--- config.mk ---
export PLATFORM = ihp-sg13g2
export DESIGN_NAME = toggle_pulse_gen
export DESIGN_NICKNAME = d
export VERILOG_FILES = /design/src/rtl/toggle_pkg.sv /design/src/rtl/sync2.sv /design/src/rtl/toggle_pulse_gen.sv
export SDC_FILE = /design/constraint.sdc
export NUM_CORES = 1
export LEC_CHECK = 0
export BUFFER_PORTS_ARGS = -buffer_cell sg13g2_buf_2
export CAP_MARGIN = 0
export CORE_AREA = 35 35 98 101
export DETAILED_ROUTE_END_ITERATION = 8
export DIE_AREA = 0 0 133 136
export GPL_TIMING_DRIVEN = 1
export MAX_ROUTING_LAYER = Metal4
export RECOVER_POWER = 100
export SLEW_MARGIN = 0
export SYNTH_ARGS = -nofsm -noshare
export SYNTH_HDL_FRONTEND = slang
export SYNTH_SLANG_ARGS = --single-unit
--- constraint.sdc ---
create_clock -name clk -period 1.6 [get_ports clk]
set_clock_uncertainty 0.05 [all_clocks]
set_input_delay 0.08 -clock clk [delete_from_list [all_inputs] [get_ports clk]]
set_output_delay 0.08 -clock clk [all_outputs]
set_load 0.02 [all_outputs]
--- src/rtl/toggle_pkg.sv ---
// Shared types and defaults for the push-button toggle pulse generator.
package toggle_pkg;

    typedef enum logic [1:0] {
        IDLE         = 2'd0,
        PRESS_WAIT   = 2'd1,
        HELD         = 2'd2,
        RELEASE_WAIT = 2'd3
    } tpg_state_t;

    localparam int unsigned DEF_DEB_CYCLES = 4;
    localparam int unsigned DEF_REP_CYCLES = 16;
    localparam int unsigned DEF_CNT_W      = 8;

    // Timer must hold counts up to the larger of the two periods, at least one bit.
    function automatic int unsigned tmr_width(input int unsigned deb, input int unsigned rep);
        int unsigned m;
        int unsigned w;
        m = (deb > rep) ? deb : rep;
        w = $clog2(m);
        return (w < 1) ? 1 : w;
    endfunction

endpackage

--- src/rtl/sync2.sv ---
// Two-flop synchronizer for a single asynchronous level, resets to 0.
module sync2 (
    input  logic clk,
    input  logic rst_n,
    input  logic d,
    output logic q
);

    logic meta;

    always_ff @(posedge clk or negedge rst_n) begin
        if (!rst_n) begin
            meta <= 1'b0;
            q    <= 1'b0;
        end else begin
            meta <= d;
            q    <= meta;
        end
    end

endmodule

--- src/rtl/toggle_pulse_gen.sv ---
// Debounces a raw push-button into single-cycle toggle pulses with a wrapping press counter.
// Optional hold-to-repeat is enabled by defining TOGGLE_AUTOREPEAT_EN.
module toggle_pulse_gen #(
    parameter int unsigned DEB_CYCLES = toggle_pkg::DEF_DEB_CYCLES,
    parameter int unsigned REP_CYCLES = toggle_pkg::DEF_REP_CYCLES,
    parameter int unsigned CNT_W      = toggle_pkg::DEF_CNT_W
) (
    input  logic             clk,
    input  logic             rst_n,
    input  logic             btn,
    output logic             t,
    output logic             btn_db,
    output logic [CNT_W-1:0] cnt
);

    import toggle_pkg::*;

    localparam int unsigned     TMR_W    = tmr_width(DEB_CYCLES, REP_CYCLES);
    localparam logic [TMR_W-1:0] DEB_LAST = TMR_W'(DEB_CYCLES - 1);
`ifdef TOGGLE_AUTOREPEAT_EN
    localparam logic [TMR_W-1:0] REP_LAST = TMR_W'(REP_CYCLES - 1);
`endif

    logic             btn_s;
    tpg_state_t       state;
    tpg_state_t       state_nxt;
    logic [TMR_W-1:0] tmr;
    logic [TMR_W-1:0] tmr_nxt;
    logic             t_nxt;
    logic             btn_db_nxt;
    logic [CNT_W-1:0] cnt_nxt;

    sync2 u_sync2 (
        .clk   (clk),
        .rst_n (rst_n),
        .d     (btn),
        .q     (btn_s)
    );

    always_ff @(posedge clk or negedge rst_n) begin
        if (!rst_n) begin
            state  <= IDLE;
            tmr    <= '0;
            t      <= 1'b0;
            btn_db <= 1'b0;
            cnt    <= '0;
        end else begin
            state  <= state_nxt;
            tmr    <= tmr_nxt;
            t      <= t_nxt;
            btn_db <= btn_db_nxt;
            cnt    <= cnt_nxt;
        end
    end

    always_comb begin
        state_nxt = state;
        tmr_nxt   = tmr;
        t_nxt     = 1'b0;
        cnt_nxt   = cnt;

        case (state)
            IDLE: begin
                tmr_nxt = '0;
                if (btn_s) begin
                    state_nxt = PRESS_WAIT;
                end
            end
            PRESS_WAIT: begin
                if (!btn_s) begin
                    state_nxt = IDLE;
                    tmr_nxt   = '0;
                end else if (tmr == DEB_LAST) begin
                    state_nxt = HELD;
                    tmr_nxt   = '0;
                    t_nxt     = 1'b1;
                    cnt_nxt   = cnt + CNT_W'(1);
                end else begin
                    tmr_nxt = tmr + TMR_W'(1);
                end
            end
            HELD: begin
                if (!btn_s) begin
                    state_nxt = RELEASE_WAIT;
                    tmr_nxt   = '0;
                end else begin
`ifdef TOGGLE_AUTOREPEAT_EN
                    // A repeat landing right after a pulse is dropped so pulses never abut.
                    if (tmr == REP_LAST) begin
                        tmr_nxt = '0;
                        if (!t) begin
                            t_nxt   = 1'b1;
                            cnt_nxt = cnt + CNT_W'(1);
                        end
                    end else begin
                        tmr_nxt = tmr + TMR_W'(1);
                    end
`else
                    tmr_nxt = '0;
`endif
                end
            end
            RELEASE_WAIT: begin
                if (btn_s) begin
                    state_nxt = HELD;
                    tmr_nxt   = '0;
                end else if (tmr == DEB_LAST) begin
                    state_nxt = IDLE;
                    tmr_nxt   = '0;
                end else begin
                    tmr_nxt = tmr + TMR_W'(1);
                end
            end
            default: begin
                state_nxt = IDLE;
                tmr_nxt   = '0;
            end
        endcase

        btn_db_nxt = (state_nxt == HELD) || (state_nxt == RELEASE_WAIT);
    end

endmodule

# Word-level counts from Yosys, hierarchy flattened
# Index checks and enable logic that the tools add are counted.
# totals
ff_bits	18
latchBits	0
mem_bits_rw	0
rom_bits	0
in_bits	3
memories	0
# op_classes
addsub	2
n_mul	0
n_div	0
order_cmp	0
eq_ne	6
shifts	0
n_mux	14
n_bitwise	0
n_reduce_logical	4
# op_table
operator	count
$mux 2	6
$mux 4	3
$pmux 4 s3	1
$add 8x1->8 const B	1
$eq 2x2->1 const B	4
$pmux 2 s4	1
$add 4x1->4 const B	1
$eq 4x2->1 const B	1
$mux 1	3
$reduce_and 3->1	1
$eq 2x1->1 const B	1
$logic_not 2->1	1
$reduce_or 2->1	1
$logic_or 1x1->1	1

# Logic depth before layout (Yosys ltp)
# Gate-level depths: netlist of run 1.
# logic_depth
ltp_word	6
depth_mapped	4

# By module
# A second synthesis of run 1 with hierarchy kept.
# unflattened
cells_unflattened	53
hier_area_um2	1242.9
# modules_own_cells
mod	instances	cells_each	area_each_um2	seq_area_each_um2
toggle_pulse_gen	1	51	1144.9	734.8
sync2	1	2	98.0	98.0

# Worst setup path before layout of run 1
# No wires, ideal clock.
# synth_path
path_type	reg-to-reg
startpoint	register, netlist name btn_db
endpoint	register cnt[3]
setup_ps	125
arrival_time_ps	860
required_time_ps	1425
setup_slack_ps	566
stages_incl_launch_ff	5
n_path_buf	0
period_less_slack_ps	1034
cell_sequence	dfrbpq_1 -> nand2b_1 -> nor4_2 -> nand4_1 -> xnor2_1
# synth_rtl
item	line_no	source
to (signal assigned)	toggle_pulse_gen.sv:52	cnt <= cnt_nxt;
to (decl)	toggle_pulse_gen.sv:13	output logic [CNT_W-1:0] cnt

# Worst setup path after layout of run 1
# layout_path
startpoint	register tmr[0]
endpoint	register cnt[3]
# layout_via
elab_chain_len	2
# layout_lines
item	line_no	source
from (decl)	toggle_pulse_gen.sv:27	logic [TMR_W-1:0] tmr;
from (signal assigned)	toggle_pulse_gen.sv:49	tmr <= tmr_nxt;
$eq 4x2->1	toggle_pulse_gen.sv:73	end else if (tmr == DEB_LAST) begin
$reduce_and 3->1 (no source line)	n/a	
# Every way passes these cells.
# A chain may end at the register's enable or synchronous reset.

==> reports/metrics.yaml, run 1 <==
syn_area_per_cell_um2: 23.5
drt_iter0_drc: 5
dr_wl_metal3_um: 987
internal-power_w: 0.000748
ys_warn_count: 1
antenna_found_initial: 0
grtUsageTotal: 0.0225
whs_ns: 0.144
power_w: 0.000919
start_util: 0.327
fin_crit_sh: 0.725
synth_comb_area_leader: "simple AND/OR/NAND/NOR gates"
die_y_um: 136
multi_input_area_um2: 390
vias: 420
drive_above_1_share: 0.0909
clk_latency_ns: 0.18
syn_nets: 56
fin_crit_ns: 1.16
synth-compound-area-share: 0.00730
final_antenna_net_count: 0
antenna-diode-count: 0
combPwrFrac: 0.094
core_mm2: 0.00380
die-area_mm2: 0.0181
p_per_area_mw_per_mm2: 648
yosysMostFrequentCell: "dfrbpq_1"
nWellTaps: 0
tritoncts: "done"
clock.fmax_mhz: 863
synth_area_leaders: "dfrbpq_1 (67%), xnor2_1 (11%), nor2_1 (2.9%), nand4_1 (2.6%), xor2_1 (2.3%)"
status: "finished clean"
route.metal4.wl_um: 0
syn_area_mm2: 0.00124
grt_max_degree: 9
p_leak_nw: 153
hp-class: "in2async"
cp_max_fo: 8
dpl_cell_area_mm2: 0.00137
cts_setup_buffers: 0
synth_flop_cell: "dfrbpq_1"
drt-metal2-wl_um: 931
ys_top_cells_by_count: "dfrbpq_1 (17), xnor2_1 (9), nor2_1 (5)"
stdcell_count: 77
routedWlPerCell_um: 24.9
postSynthCellCount: 53
cts_buffer_depth: 2
sequentialPowerShare: 0.732
maxCapViolCount: 0
register_area_um2: 833
htreeDepth: 2
hpwl_um: 1530
max-slew-margin-rel: 0.923
irDropWorstVdd_mv: 1.64
synth_seq_cells: 17
post-synth-top-area-cell: "dfrbpq_1"
start_kind: "flip-flop"
fin_nets: 79
synth_seq_area_share: 0.670
cts_sinks: 17
drv_fanout: 0
gp_congestion: 0.580
crit_type: "reg2reg"
clockRootBuffer: "buf_2"
maxSlewViolCount: 0
critPathArrivalTime_ns: 1.18
swShare: 0.186
synthSimpleGateAreaFrac: 0.175
p_sw_w: 0.000171
grt_overflow: 0
num_rows: 16
dp_cells: 68
detailedRoute.firstPassIterationCount: 3
area_growth_pct: 14.0
tns_ns: 0
worstMarginPinSlew_ns: 0.192
fillers: 246
final_hold_viol_count: 0
cp_slowest_cell: "dfrbpq_1"
setup-violations-final: 0
worst_setup_path_end_kind: "flip-flop"
rsz0062_at_grt: "no"
grt_pass1_wl_um: 3010
synth.mux.area_fraction: 0.0146
cpPeakStageDelay_ns: 0.22
synth-xor-area-share: 0.128
die_x_um: 133
drc: 0
synth_top_area_frac: 0.670
io_pins: 13
viasPerCell: 5.45
cts_buffers: 5
grt_pass1_vias: 491
clock_power_share: 0.174
io_buffers: 12
required_ns: 1.62
yosysUniqueCellTypes: 17
routed_wl_um: 1920
worstPathCellList: "nand2_1 > nor4_1 > buf_1 > nand4_1 > xnor2_1"
clkSlewWorstSetupHoldPaths_ns: 0.06
fin_area_mm2: 0.00142
layout by cell type, fill, tap and decap left out:
master and count:
a21oi_1 1, and2_1 1, and4_1 1, buf_1 14, buf_2 6, dfrbpq_1 17, dlygate4sd3_1 1, inv_1 4
mux2_1 1, nand2_1 3, nand2b_1 2, nand2b_2 1, nand3_1 3, nand4_1 3, nor2_1 5, nor3_1 2
nor4_1 1, xnor2_1 9, xor2_1 2
per-stage QoR:
step                utilization  worst slack, ns
global route              0.373            0.276
detailed placement        0.361            0.515
finish                    0.373            0.441
global placement          0.361            0.547
floorplan                     -            0.566
CTS                       0.382            0.499
path summary, 6_finish.rpt:
kind | from | end | slack, ns | cells after the start
max | tmr[0] | cnt[3] | 0.44 | 5
min | rst_n | tmr[1] | 0.14 | 1
max reg2reg | tmr[0] | cnt[3] | 0.44 | 5
min reg2reg | u_sync2.meta | u_sync2.q | 0.15 | 0
max in group asynchronous | rst_n | cnt[7] | 1.09 | 2
min in group clk | u_sync2.meta | u_sync2.q | 0.15 | 0
logic make-up (layout without fill, tap and decap cells):
logic type,Yosys count,in the layout
muxes,1,1
buffers and inverters,1,25
and+or+nand+nor,22,22
xor gates and xnor gates,11,11
DFF,17,17
AOI/OAI and AO/OA,1,1
repair_timing:
item                      CTS  global route
hold endpoints to repair    1             0
hold buffers                1             0
resized for setup           0             0
power by group through the flow:
stage                     clock, W  combinational [W]  sequential, W
after global routing      0.000181          0.0000966       0.000676
after detailed placement         0          0.0000947       0.000683
after global placement           0          0.0000938       0.000683
final                     0.000160          0.0000859       0.000673
after CTS                 0.000164          0.0000957       0.000675
after floorplan                  0          0.0000476       0.000690
per-layer routing:
metal | up-vias | share of wire | GRT usage
Metal3 | 0 | 0.51 | 0.0311
Metal4 | 0 | 0 | 0
Metal5 | - | 0 | -
Metal2 | 182 | 0.49 | 0.0340
Metal1 | 238 | - | -
layout make-up:
cell class / count / area share
Clock buffer: 5 / 0.0320
Inverter: 1 / 0.00384
Sequential cell: 17 / 0.588
Multi-Input combinational cell: 35 / 0.275
Timing Repair Buffer: 16 / 0.0896
Clock inverter: 3 / 0.0115
registers in the layout (all words and copies together), names as in the netlist:
register      flops
tmr               4
t                 1
u_sync2.meta      1
btn_db            1
state             1
cnt               8
u_sync2.q         1
critical path, delay by kind of cell (launching register included):
| family | cells | cell delay, ns |
|---|---|---|
| buffers and inverters | 1 | 0.20 |
| XOR/XNOR | 1 | 0.11 |
| AND/OR/NAND/NOR | 3 | 0.45 |
| flip-flops | 1 | 0.22 |
Note: power is estimated with default switching activity, not from simulation.
==> inputs of run 2 (changes only) <==
Clock period 1.6 ns to 1.2 ns, I/O delays scaled along.
==> reports/metrics.yaml, run 2 (synthesis results as in run 1) <==
status: "finished clean"  # unchanged
largest_reg_flops: 8  # unchanged
whs_ns: 0.152  # was 0.144 ns
combPwrFrac: 0.099  # was 0.094
regMostFlops: "cnt"  # unchanged
final_hold_viol_count: 0  # unchanged
cts_buffers: 5  # unchanged
grt_overflow: 0  # unchanged
clock_power_share: 0.176  # was 0.174
grt_max_degree: 9  # unchanged
p_per_area_mw_per_mm2: 857  # was 648 mW/mm2
crit_type: "reg2reg"  # unchanged
critPathArrivalTime_ns: 1.13  # was 1.18 ns
maxCapViolCount: 0  # unchanged
detailedRoute.firstPassIterationCount: 4  # was 3
grt_pass1_vias: 472  # was 491
htreeDepth: 2  # unchanged
start_kind: "flip-flop"  # unchanged
grtUsageTotal: 0.0236  # was 0.0225
die-area_mm2: 0.0181  # unchanged
tns_ns: 0  # unchanged
p_sw_w: 0.000242  # was 0.000171 W
nWellTaps: 0  # unchanged
clockRootBuffer: "buf_2"  # unchanged
drv_fanout: 0  # unchanged
rsz0062_at_grt: "no"  # unchanged
max-slew-margin-rel: 0.880  # was 0.923
route.metal4.wl_um: 12  # was 0 um
gp_congestion: 0.579  # was 0.580
required_ns: 1.22  # was 1.62 ns
drive_above_1_share: 0.115  # was 0.0909
drt-metal2-wl_um: 1060  # was 931 um
hp-class: "reg2reg"  # was in2async
swShare: 0.195  # was 0.186
dr_wl_metal3_um: 964  # was 987 um
layout_commonest_cell: "dfrbpq_1"  # unchanged
fin_crit_sh: 0.918  # was 0.725
cp_max_fo: 8  # unchanged
layout_common_cells: "dfrbpq_1 (17), buf_1 (14), xnor2_1 (9), buf_2 (6), nor2_1 (5)"  # unchanged
vias: 451  # was 420
final_antenna_net_count: 0  # unchanged
core_mm2: 0.00380  # unchanged
clkSlewWorstSetupHoldPaths_ns: 0.05  # was 0.06 ns
maxSlewViolCount: 0  # unchanged
grt_pass1_wl_um: 3150  # was 3010 um
start_util: 0.327  # unchanged
drc: 0  # unchanged
fin_nets: 80  # was 79
antenna-diode-count: 0  # unchanged
p_leak_nw: 152  # was 153 nW
cts_sinks: 17  # unchanged
dpl_cell_area_mm2: 0.00137  # unchanged
routedWlPerCell_um: 26.1  # was 24.9 um
area_growth_pct: 16.5  # was 14.0%
cts_buffer_depth: 2  # unchanged
fin_area_mm2: 0.00145  # was 0.00142 mm2
clock.fmax_mhz: 908  # was 863 MHz
hpwl_um: 1560  # was 1530 um
antenna_found_initial: 0  # unchanged
worstMarginPinSlew_ns: 0.300  # was 0.192 ns
routed_wl_um: 2040  # was 1920 um
internal-power_w: 0.000999  # was 0.000748 W
io_buffers: 12  # unchanged
cts_setup_buffers: 0  # unchanged
tritoncts: "done"  # unchanged
drt_iter0_drc: 32  # was 5
fin_crit_ns: 1.10  # was 1.16 ns
irDropWorstVdd_mv: 2.83  # was 1.64 mV
io_pins: 13  # unchanged
top_regs: "cnt x8, tmr x4"  # unchanged
clk_latency_ns: 0.19  # was 0.18 ns
setup-violations-final: 0  # unchanged
sequentialPowerShare: 0.725  # was 0.732
worst_setup_path_end_kind: "flip-flop"  # unchanged
die_y_um: 136  # unchanged
num_rows: 16  # unchanged
die_x_um: 133  # unchanged
viasPerCell: 5.78  # was 5.45
-- run 2: power by group through the flow --
stage / combinational (W) / clock (W) / sequential (W)
2_1_floorplan: 0.0000635 / 0 / 0.000920
3_3_place_gp: 0.000126 / 0 / 0.000909
3_5_place_dp: 0.000129 / 0 / 0.000913
4_1_cts: 0.000132 / 0.000224 / 0.000901
5_1_grt: 0.000140 / 0.000245 / 0.000907
6_report: 0.000123 / 0.000218 / 0.000900
-- run 2: path summary, 6_finish.rpt --
kind | to | slack (ns) | cells after the start | start
setup / recovery | cnt[1] | 0.1 | 5 | tmr[0]
hold / removal | u_sync2.q | 0.15 | 0 | u_sync2.meta
setup reg to reg | cnt[1] | 0.1 | 5 | tmr[0]
hold reg to reg | u_sync2.q | 0.15 | 0 | u_sync2.meta
max in group asynchronous | cnt[0] | 0.40 | 3 | rst_n
min in group asynchronous | t | 0.40 | 2 | rst_n
-- run 2: metal layers --
layer | up-vias | track usage | part of all wire
Metal4 | 0 | 0 | 0.0059
Metal3 | 2 | 0.0289 | 0.47
Metal5 | - | - | 0
Metal1 | 239 | - | -
Metal2 | 210 | 0.0403 | 0.52
-- run 2: per-stage QoR --
step | power [W] | worst slack, ns | cells | utilization
2_1_floorplan | 0.000983 | 0.166 | 53 | -
3_3_place_gp | 0.00103 | 0.136 | 68 | 0.361
3_5_place_dp | 0.00104 | 0.105 | 68 | 0.361
4_1_cts | 0.00126 | 0.0934 | 77 | 0.382
5_1_grt | 0.00129 | 0.00750 | 78 | 0.381
6_report | 0.00124 | 0.0987 | 78 | 0.381
-- run 2: what timing repair did --
action / in CTS / in global routing
hold buffers: 1 / 1
endpoints found under the setup margin: 0 / 0
gates resized for setup: 0 / 0
hold endpoints to repair: 1 / 2
-- run 2: final cells by class --
class	count	area, um2
multi-input cells	35	405
fillers	239	2360
repair buffers	17	143
inverters	1	5.44
clock buffers	5	45.4
flip-flops and latches	17	833
clock inverters	3	16.3
-- run 2: worst max-delay path, stage by stage (launching register included) --
cell and delay, ns:
dfrbpq_1 0.23, nand2_2 0.09, nor4_2 0.30, buf_1 0.15, nand2_1 0.07, xnor2_1 0.09
==> inputs of run 3 (changes only) <==
Settings changed: ABC_AREA from default to 1.
==> reports/metrics.yaml, run 3 <==
status: "finished clean"  # unchanged
syn_area_mm2: 0.00125  # was 0.00124 mm2
layout_commonest_cell: "dfrbpq_1"  # unchanged
tritoncts: "done"  # unchanged
start_util: 0.328  # was 0.327
post-synth-top-area-cell: "dfrbpq_1"  # unchanged
dr_wl_metal3_um: 1060  # was 964 um
fin_nets: 93  # was 80
drv_fanout: 0  # unchanged
io_pins: 13  # unchanged
synth_top_area_frac: 0.667  # was 0.670
rsz0062_at_grt: "no"  # unchanged
detailedRoute.firstPassIterationCount: 4  # unchanged
clock.fmax_mhz: 986  # was 908 MHz
required_ns: 1.21  # was 1.22 ns
maxCapViolCount: 0  # unchanged
die-area_mm2: 0.0181  # unchanged
worstMarginPinSlew_ns: 0.236  # was 0.300 ns
grtUsageTotal: 0.0236  # unchanged
dp_cells: 78  # was 68
htreeDepth: 2  # unchanged
clkSlewWorstSetupHoldPaths_ns: 0.06  # was 0.05 ns
clk_latency_ns: 0.19  # about the same
ys_warn_count: 1  # unchanged
cts_resized: 0  # unchanged
synth_seq_area_share: 0.667  # was 0.670
fillers: 257  # was 239
p_per_area_mw_per_mm2: 825  # was 857 mW/mm2
routed_wl_um: 2060  # was 2040 um
grt_overflow: 0  # unchanged
antenna-diode-count: 0  # unchanged
drive_above_1_share: 0.0989  # was 0.115
drc: 0  # unchanged
ys_top_cells_by_count: "dfrbpq_1 (17), nor2_1 (12), inv_1 (6), nand2_1 (6)"  # was dfrbpq_1 (17), xnor2_1 (9), nor2_1 (5)
max-slew-margin-rel: 0.906  # was 0.880
setup-violations-final: 0  # unchanged
num_rows: 16  # unchanged
grt_pass1_wl_um: 3110  # was 3150 um
yosysMostFrequentCell: "dfrbpq_1"  # unchanged
yosysUniqueCellTypes: 16  # was 17
die_y_um: 136  # unchanged
grt_pass1_vias: 488  # was 472
final_antenna_net_count: 0  # unchanged
irDropWorstVdd_mv: 2.30  # was 2.83 mV
fin_crit_sh: 0.845  # was 0.918
layout_common_cells: "dfrbpq_1 (17), buf_1 (15), nor2_1 (12), inv_1 (9), nand2_1 (7)"  # was dfrbpq_1 (17), buf_1 (14), xnor2_1 (9), buf_2 (6), nor2_1 (5)
syn_nets: 67  # was 56
fin_crit_ns: 1.01  # was 1.10 ns
fin_util: 0.387  # was 0.381
regMostFlops: "cnt"  # unchanged
postSynthCellCount: 64  # was 53
whs_ns: 0.151  # was 0.152 ns
tns_ns: 0  # unchanged
grt_max_degree: 9  # unchanged
dp_slack_ns: 0.117  # was 0.105 ns
viasPerCell: 5.11  # was 5.78
core_mm2: 0.00380  # unchanged
worst_setup_path_end_kind: "flip-flop"  # unchanged
vias: 465  # was 451
nWellTaps: 0  # unchanged
start_kind: "flip-flop"  # unchanged
synth_flop_cell: "dfrbpq_1"  # unchanged
route.metal4.wl_um: 17  # was 12 um
top_regs: "cnt x8, tmr x4"  # unchanged
crit_type: "reg2reg"  # unchanged
hp-class: "reg2reg"  # unchanged
gp_congestion: 0.593  # was 0.579
area_growth_pct: 17.9  # was 16.5%
maxSlewViolCount: 0  # unchanged
p_leak_nw: 147  # was 152 nW
die_x_um: 133  # unchanged
drt_iter0_drc: 6  # was 32
syn_area_per_cell_um2: 19.5  # was 23.5 um2
stdcell_count: 91  # was 78
hpwl_um: 1560  # about the same
cts_buffers: 5  # unchanged
critPathArrivalTime_ns: 1.02  # was 1.13 ns
io_buffers: 12  # unchanged
cts_buffer_depth: 2  # unchanged
synth_seq_cells: 17  # unchanged
cts_sinks: 17  # unchanged
routedWlPerCell_um: 22.6  # was 26.1 um
final_hold_viol_count: 0  # unchanged
antenna_found_initial: 0  # unchanged
largest_reg_flops: 8  # unchanged
drt-metal2-wl_um: 981  # was 1060 um
synth_area_leaders: "dfrbpq_1 (67%), nor2_1 (7.0%), nand2_1 (3.5%), xnor2_1 (3.5%), a21oi_1 (2.9%)"  # was dfrbpq_1 (67%), xnor2_1 (11%), nor2_1 (2.9%), nand4_1 (2.6%), xor2_1 (2.3%)
clockRootBuffer: "buf_2"  # unchanged
cp_max_fo: 6  # was 8
setup_slack_ns: 0.186  # was 0.0987 ns
-- run 3: area by class of cell --
class	instances	area [um2]	area share
clock buffers	5	45.4	0.0308
clock inverters	3	16.3	0.0111
inverters	7	43.5	0.0296
multi-input cells	40	368	0.250
flip-flops and latches	17	833	0.566
repair buffers	19	165	0.112
-- run 3: layer usage --
layer   global-route usage  vias up  part of all wire
Metal1                   -      269                 -
Metal2              0.0345      194              0.48
Metal3              0.0334        2              0.51
Metal4                   0        0            0.0083
Metal5                   -        -                 0
-- run 3: cells by family (layout without fill, tap and decap cells) --
logic type                after synthesis  count (layout)  share of synthesized area
buffers and inverters                   7              34                     0.0349
muxes                                   1               1                     0.0145
and+or+nand+nor                        30              30                      0.196
AOI/OAI and AO/OA                       4               4                     0.0291
xor gates and xnor gates                5               5                     0.0581
DFF                                    17              17                      0.667
-- run 3: final timing paths --
kind	start	end	slack, ns	depth (start not counted)
setup / recovery	tmr[0]	cnt[7]	0.19	6
hold / removal	u_sync2.meta	u_sync2.q	0.15	0
setup reg to reg	tmr[0]	cnt[7]	0.19	6
hold reg to reg	u_sync2.meta	u_sync2.q	0.15	0
max in group asynchronous	rst_n	cnt[5]	0.44	3
min in group asynchronous	rst_n	cnt[6]	0.37	2
-- run 3: timing repair --
action | 4_1_cts | 5_1_grt
setup endpoints to repair | 0 | 3
hold endpoints to repair | 2 | 0
hold buffers | 2 | 0
setup buffers | 0 | 3
-- run 3: stage by stage --
step	area (um2)	total power, W
floorplan	1250	0.000962
detailed placement	1370	0.00101
global placement	1370	0.00101
CTS	1470	0.00124
finish	1470	0.00121
global route	1470	0.00127
-- run 3: critical path, cell delays in order (launching register included) --
cell and delay [ns]:
dfrbpq_1 0.20, nand2_1 0.10, nor2b_2 0.07, nand3_1 0.09, buf_4 0.10, nor3_1 0.15
xnor2_1 0.12
-- run 3: power breakdown --
part           internal (W)  switching (W)
sequential         0.000850      0.0000302
clock             0.0000902       0.000129
combinational     0.0000481      0.0000655
total              0.000989       0.000225
